File: src/rtl/alu_operand_serializer.sv
// Byte-to-serial operand bridge for the ALU's external lanes: fills, shifts and drains results.
// Optional byte prefetch skid register enabled by defining SERIALIZER_PREFETCH_EN.
module alu_operand_serializer #(
  parameter int unsigned REG_BITS = 8,
  parameter int unsigned NSHIFT   = 2
) (
  input  logic                clk,
  input  logic                reset,
  input  logic                start,
  input  logic                start_pair,
  input  logic                start_writeback,
  input  logic                in_valid,
  output logic                in_ready,
  input  logic [REG_BITS-1:0] in_data,
  output logic                operand_ready,
  input  logic                advance,
  input  logic                alu_op_done,
  output logic [NSHIFT-1:0]   to_alu,
  input  logic [NSHIFT-1:0]   from_alu,
  output logic                out_valid,
  input  logic                out_ready,
  output logic [REG_BITS-1:0] out_data,
  output logic                busy
);

  typedef enum logic [1:0] {StIdle, StFill, StShift, StDrain} state_e;

  state_e                state_q, state_d;
  logic [2*REG_BITS-1:0] sr_q, sr_d;
  logic                  bcnt_q, bcnt_d;
  logic                  pair_q, pair_d;
  logic                  wb_q, wb_d;
  logic                  fill_take;
  logic [REG_BITS-1:0]   fill_byte;
`ifdef SERIALIZER_PREFETCH_EN
  logic [REG_BITS-1:0]   pf_q, pf_d;
  logic                  pf_v_q, pf_v_d;
`endif

  // Single-byte operands clear the upper byte so the result lands cleanly in the low byte.
  function automatic logic [2*REG_BITS-1:0] load_byte(input logic [2*REG_BITS-1:0] cur,
                                                      input logic                  sel,
                                                      input logic                  is_pair,
                                                      input logic [REG_BITS-1:0]   b);
    logic [2*REG_BITS-1:0] r;
    r = cur;
    if (!sel) begin
      r[REG_BITS-1:0] = b;
      if (!is_pair) r[2*REG_BITS-1:REG_BITS] = '0;
    end else begin
      r[2*REG_BITS-1:REG_BITS] = b;
    end
    return r;
  endfunction

  always_comb begin
    state_d       = state_q;
    sr_d          = sr_q;
    bcnt_d        = bcnt_q;
    pair_d        = pair_q;
    wb_d          = wb_q;
    in_ready      = 1'b0;
    operand_ready = 1'b0;
    out_valid     = 1'b0;
    out_data      = '0;
    to_alu        = '0;
    fill_take     = 1'b0;
    fill_byte     = in_data;
    busy          = (state_q != StIdle);
`ifdef SERIALIZER_PREFETCH_EN
    pf_d          = pf_q;
    pf_v_d        = pf_v_q;
`endif

    unique case (state_q)
      StIdle: begin
        if (start) begin
          pair_d  = start_pair;
          wb_d    = start_writeback;
          bcnt_d  = 1'b0;
          state_d = StFill;
        end
      end
      StFill: begin
        in_ready  = 1'b1;
        fill_take = in_valid;
`ifdef SERIALIZER_PREFETCH_EN
        // A prefetched byte occupies the entry cycle as byte 0, so no handshake then.
        if (pf_v_q) begin
          in_ready  = 1'b0;
          fill_take = 1'b1;
          fill_byte = pf_q;
          pf_v_d    = 1'b0;
        end
`endif
        if (fill_take) begin
          sr_d   = load_byte(sr_q, bcnt_q, pair_q, fill_byte);
          bcnt_d = bcnt_q + 1'b1;
          if (bcnt_q == pair_q) begin
            bcnt_d  = 1'b0;
            state_d = StShift;
          end
        end
      end
      StShift: begin
        operand_ready = 1'b1;
        to_alu        = sr_q[NSHIFT-1:0];
        if (advance) begin
          if (pair_q) sr_d = {from_alu, sr_q[2*REG_BITS-1:NSHIFT]};
          else        sr_d[REG_BITS-1:0] = {from_alu, sr_q[REG_BITS-1:NSHIFT]};
          if (alu_op_done) begin
            bcnt_d  = 1'b0;
            state_d = wb_q ? StDrain : StIdle;
          end
        end
      end
      StDrain: begin
        out_valid = 1'b1;
        out_data  = bcnt_q ? sr_q[2*REG_BITS-1:REG_BITS] : sr_q[REG_BITS-1:0];
        if (out_ready) begin
          bcnt_d = bcnt_q + 1'b1;
          if (bcnt_q == pair_q) state_d = StIdle;
        end
      end
      default: state_d = StIdle;
    endcase

`ifdef SERIALIZER_PREFETCH_EN
    if ((state_q == StShift || state_q == StDrain) && !pf_v_q) begin
      in_ready = 1'b1;
      if (in_valid) begin
        pf_d   = in_data;
        pf_v_d = 1'b1;
      end
    end
`endif
  end

  always_ff @(posedge clk) begin
    if (reset) begin
      state_q <= StIdle;
      sr_q    <= '0;
      bcnt_q  <= 1'b0;
      pair_q  <= 1'b0;
      wb_q    <= 1'b0;
`ifdef SERIALIZER_PREFETCH_EN
      pf_q    <= '0;
      pf_v_q  <= 1'b0;
`endif
    end else begin
      state_q <= state_d;
      sr_q    <= sr_d;
      bcnt_q  <= bcnt_d;
      pair_q  <= pair_d;
      wb_q    <= wb_d;
`ifdef SERIALIZER_PREFETCH_EN
      pf_q    <= pf_d;
      pf_v_q  <= pf_v_d;
`endif
    end
  end

endmodule

File: config.mk
export PLATFORM = asap7
export DESIGN_NAME = alu_operand_serializer
export DESIGN_NICKNAME = d
export VERILOG_FILES = /design/src/rtl/alu_operand_serializer.sv
export SDC_FILE = /design/constraint.sdc
export NUM_CORES = 1
export LEC_CHECK = 0
export BUFFER_PORTS_ARGS = -buffer_cell BUFx2_ASAP7_75t_R
export CAP_MARGIN = 20
export CORE_MARGIN = 1.2
export CORE_UTILIZATION = 50
export CORNER = TC
export DETAILED_ROUTE_END_ITERATION = 16
export PLACE_DENSITY = 0.77
export SLEW_MARGIN = 20
export SYNTH_ARGS = -nofsm -noshare
export SYNTH_HDL_FRONTEND = slang
export SYNTH_SLANG_ARGS = --single-unit
File: constraint.sdc
# times in ps, capacitances in fF
create_clock -name clk -period 200 [get_ports clk]
set_input_delay 20 -clock clk [delete_from_list [all_inputs] [get_ports clk]]
set_output_delay 20 -clock clk [all_outputs]
set_load 10 [all_outputs]
# [Word level (Yosys, flattened, before mapping)]
# Cells that the tools add are included.
[totals] regBits=21 in_bits=19 out_inout_bits=14 wordCells=59
[classes] add_sub_neg=1 eq_ne=14 n_mux=30 reduce_logical=8
[ops] cell="two-way mux 8 bit" n=7
[ops] cell="two-way mux 16 bit" n=2
[ops] cell="case mux 16 bit (2 select lines)" n=1
[ops] cell="two-way mux 2 bit" n=9
[ops] cell="!= test 2 bit, second input constant" n=9
[ops] cell="AND reduction 5 bit" n=2
[ops] cell="two-way mux 1 bit" n=9
[ops] cell="case mux 2 bit (4 select lines)" n=1
[ops] cell="AND reduction 7 bit" n=1
[ops] cell="== test 2 bit, second input constant" n=2
[ops] cell="case mux 1 bit (4 select lines)" n=1
[ops] cell="AND reduction 4 bit" n=1
[ops] cell="nonzero test 2 bit" n=2
[ops] cell="!= test 3 bit, second input constant" n=1
[ops] cell="== test 2 x 1 -> 1 bit, second input constant" n=1
[ops] cell="zero test 2 bit" n=1
[ops] cell="AND reduction 2 bit" n=1
[ops] cell="adder 1 bit, second input constant" n=1
[ops] cell="== test 1 bit" n=1

# [Depth between registers and ports, before layout]
[depth] word_depth=4 mapped_depth=7 ltp_nobuf=5

# [Worst setup path before layout]
# Ideal clock, no wire load.
[synth_path] path_type="flip-flop to output port" start="register state_q[0]" end="output out_data[0]" arrival_ps=257.2 t_required_ps=180.0 slack_ps=-77.2 stages_incl_launch_ff=5 n_path_buf=2 path_cell_list="DFFHQNx1 > BUFx6f > BUFx3 > NOR2x1 > OA211x2"
[synth_between] elab_chain_len=2
[synth_lines] element="from (decl)" line="28" source="state_e state_q, state_d;"
[synth_lines] element="from (signal assigned)" line="141" source="state_q <= StIdle;"
[synth_lines] element="from (signal assigned)" line="151" source="state_q <= state_d;"
[synth_lines] element="== test 2 bit" line="75" source="unique case (state_q)"
[synth_lines] element="two-way mux 8 bit" line="75"
[synth_lines] element="to (decl)" line="22" source="output logic [REG_BITS-1:0] out_data,"
# Every way passes these cells.

# [Worst setup path after layout]
[layout_path] start="register state_q[0]" end="output out_data[2]"
# Same word-level chain as after synthesis.

==> impl_metrics.env <==
export IMPL_status="complete, but fails checks"
export IMPL_violations="negative setup slack"
export IMPL_routed_wire_length_per_instance_um=1.95
export IMPL_critPathLaunchType="flip-flop"
export IMPL_syn_area_sq_um=22.1
export IMPL_worstHoldStart="start"
export IMPL_area_delta_synth_final_pct=37.3
export IMPL_slew_viol_final=0
export IMPL_r2r_slack_ps=-41
export IMPL_drive_gt1_share_pct=54.1
export IMPL_path_cells="BUFx6f, NOR2x2, OA211x2, BUFx6f"
export IMPL_start_util_pct=51.8
export IMPL_core_area_sq_um=42.7
export IMPL_setup_ws_ps=-53.5
export IMPL_hold_class="input pin to flip-flop"
export IMPL_end_kind="output pin"
export IMPL_cts_tree="done"
export IMPL_crit_top_cell="BUFx6f"
export IMPL_die_w_um=9.05
export IMPL_worstPathArrival_ps=233
export IMPL_grt_usage_pct=8.72
export IMPL_combPwrFrac_pct=65.1
export IMPL_wl_um=574
export IMPL_first_pass_iters=4
export IMPL_cp_startpoint="state_q[0]"
export IMPL_critPathRequiredTime_ps=180
export IMPL_skew_ps=4.87
export IMPL_grt_pass1_vias=2002
export IMPL_cts_root_buf="BUFx2"
export IMPL_grt_ovfl_total=0
export IMPL_cpPeakStageDelay_ps=73
export IMPL_finalHoldViolCount=0
export IMPL_cp_max_fo=5
export IMPL_p_clk_share_pct=7.7
export IMPL_seqPwrFrac_pct=27.2
export IMPL_port_buffers=32
export IMPL_place_gp_congestion=0.522
export IMPL_rsz0062_at_grt="true"
export IMPL_maxSlewHeadroom_pct=81.4
export IMPL_drtAntennaViolNets=0
export IMPL_vdd_ir_drop_max_mv=5.55
export IMPL_r2r_start="state_q[1]"
export IMPL_r2r_end="bcnt_q"
export IMPL_fin_crit_ps=253
export IMPL_tightest_slew_ps=59.5
export IMPL_r2r_cells=6
export IMPL_nNetsFinal=266
export IMPL_remaining_drc_errors=0
export IMPL_syn_inst=186
export IMPL_finalNonFillerCells=294
export IMPL_p_switching_mw=0.319
export IMPL_crit_cells=4
export IMPL_utilization_pct=71.1
export IMPL_grt_pass1_wl_um=898
export IMPL_diodes=0
export IMPL_die_area_sq_um=81.9
export IMPL_die_y_um=9.05
export IMPL_critical_path_class="flip-flop to output pin"
export IMPL_ys_seq_elements=21
export IMPL_dp_cells=272
export IMPL_num_io_pins=33
export IMPL_switching_share_pct=40.3
export IMPL_syn_nets=205
export IMPL_ctsLongestPathBuffers=2
export IMPL_cts_buffers=3
export IMPL_yosys_cell_types_count=30
export IMPL_path_clk_slew_ps=39
export IMPL_setup_viol=35
export IMPL_maxCapViolCount=0
export IMPL_drt_iter0_drc=57
export IMPL_fmax_mhz=3950
export IMPL_fin_crit_sh_pct=127
export IMPL_critical_path_slowest_cell="DFFHQNx1"
export IMPL_fill_cells=199
export IMPL_synth_warnings=1
export IMPL_cp_num_buf_inv=2
export IMPL_cts_sinks=21
export IMPL_grt_max_degree=19
export IMPL_cp_endpoint="out_data[2]"
export IMPL_internal_power_mw=0.473
export IMPL_cts_max_level=1
export IMPL_vias=2108
export IMPL_vias_per_cell=7.17
export IMPL_syn_avg_cell_area_sq_um=0.119
export IMPL_crit_family="flip-flops"
export IMPL_rows=24
export IMPL_power_density_nw_per_um2=26100
export IMPL_clock_latency_ps=49
export IMPL_yosysSeqAreaShare_pct=27.7
export IMPL_dp_hpwl_um=404
export IMPL_power_leakage_nw=34.3
[per-stage QoR]
stage	cell area, sq um	TNS (ps)	hold WS [ps]	total power, mW	worst slack (ps)
final	30.3	-1402	6.93	0.792	-53.5
after global routing	30.3	-1517	8.37	0.814	-55.9
after CTS	30.1	-1270	0.679	0.778	-46.1
after detailed placement	26.5	-398	54.5	0.640	-23.9
after global placement	26.5	-317	54.2	0.634	-17.5
after floorplan	22.5	-750	28.9	0.574	-35.2
[power groups by stage]
stage               Sequential (mW)  Combinational [mW]  Clock (mW)
floorplan                     0.221               0.353           0
global placement              0.221               0.413           0
detailed placement            0.221               0.419           0
CTS                           0.215               0.505      0.0587
global route                  0.217               0.534      0.0621
finish                        0.215               0.516      0.0609
[cells by family (layout without fill, tap and decap cells)]
| group | after synthesis | in the layout | synth area share, % |
|---|---|---|---|
| AO/OA/AOI/OAI | 73 | 73 | 37.6 |
| AND/OR/NAND/NOR | 52 | 56 | 22.4 |
| buffers and inverters | 39 | 95 | 11.6 |
| flip-flops | 21 | 21 | 27.7 |
| XOR/XNOR | 1 | 1 | 0.726 |
[worst min-delay path by stage]
| stage | endpoint | slack, ps | depth (start not counted) |
|---|---|---|---|
| 5_1_grt | bcnt_q | 8 | 3 |
| 3_5_place_dp | state_q[1] | 55 | 3 |
| 2_1_floorplan | state_q[1] | 29 | 2 |
| 3_3_place_gp | state_q[1] | 54 | 3 |
| 6_report | bcnt_q | 7 | 3 |
| 4_1_cts | state_q[0] | 0.7 | 3 |
[per-layer routing]
metal	vias to the layer above	global-route usage [%]	wire (um)
M5	2	1.66	15
M2	1103	16.4	180
M1	810	-	-
M4	20	2.36	69
M3	173	21.1	309
M6	0	0	0
M7	-	0	0
[cells in the final DEF (no fill, tap or decap), types with 3 or more instances in the layout]
master	count
NAND2x2	3
DFFHQNx1	20
NOR2x1	3
AND3x1	8
BUFx6f	23
BUFx3	19
AND2x2	5
NAND2x1	10
INVx1	22
AO21x1	21
NOR2x2	3
AO221x1	9
AND3x4	3
BUFx2	25
AND3x2	3
OA211x2	36
OR3x1	11
[sequential cells by signal, summed over array words and instances, names as in the netlist]
name	flops
pair_q	1
wb_q	1
bcnt_q	1
state_q	2
sr_q	16
[cell usage after synthesis]
cell type / n / area, sq um
BUFx4f: 1 / 0.117
OR4x1: 2 / 0.204
AND3x1: 9 / 0.787
NAND2x1: 11 / 0.962
AO221x1: 9 / 1.31
INVx1: 23 / 1.01
AND2x2: 5 / 0.437
AO21x1: 21 / 1.84
OA211x2: 36 / 4.20
INVx3: 2 / 0.146
AOI221x1: 1 / 0.204
AND5x1: 1 / 0.117
OR3x1: 11 / 0.962
XNOR2x2: 1 / 0.160
OA22x2: 1 / 0.146
BUFx6f: 4 / 0.583
BUFx3: 4 / 0.350
AOI22x1: 1 / 0.146
NOR2x1: 4 / 0.350
DFFHQNx1: 21 / 6.12
NOR2x2: 1 / 0.146
BUFx2: 5 / 0.365
AND3x4: 1 / 0.204
NAND2x2: 2 / 0.292
AND3x2: 1 / 0.102
OA21x2: 2 / 0.204
AND4x1: 2 / 0.204
OAI21x1: 1 / 0.117
OR2x2: 2 / 0.175
OAI22x1: 1 / 0.146
[layout make-up]
type                    count  area, sq um  share of cell area [%]
clock buffers               4        0.292                   0.961
inverters                  25         1.18                    3.89
multi-input cells         130         14.3                    47.1
well taps                  48         1.40                    4.61
repair buffers             66         7.04                    23.2
flip-flops and latches     21         6.14                    20.2
[tightest hold or removal path: stages]
cell	delay, ps
BUFx2	19
OA211x2	29
OAI21x1	8
[timing repair]
item,in CTS,in global routing
pin swaps,9,11
gates resized for setup,56,1
hold endpoints to repair,2,1
setup endpoints to repair,33,35
setup buffers,10,2
gates cloned,4,0
hold buffers,2,1
Note: power is estimated with default switching activity, not from simulation.
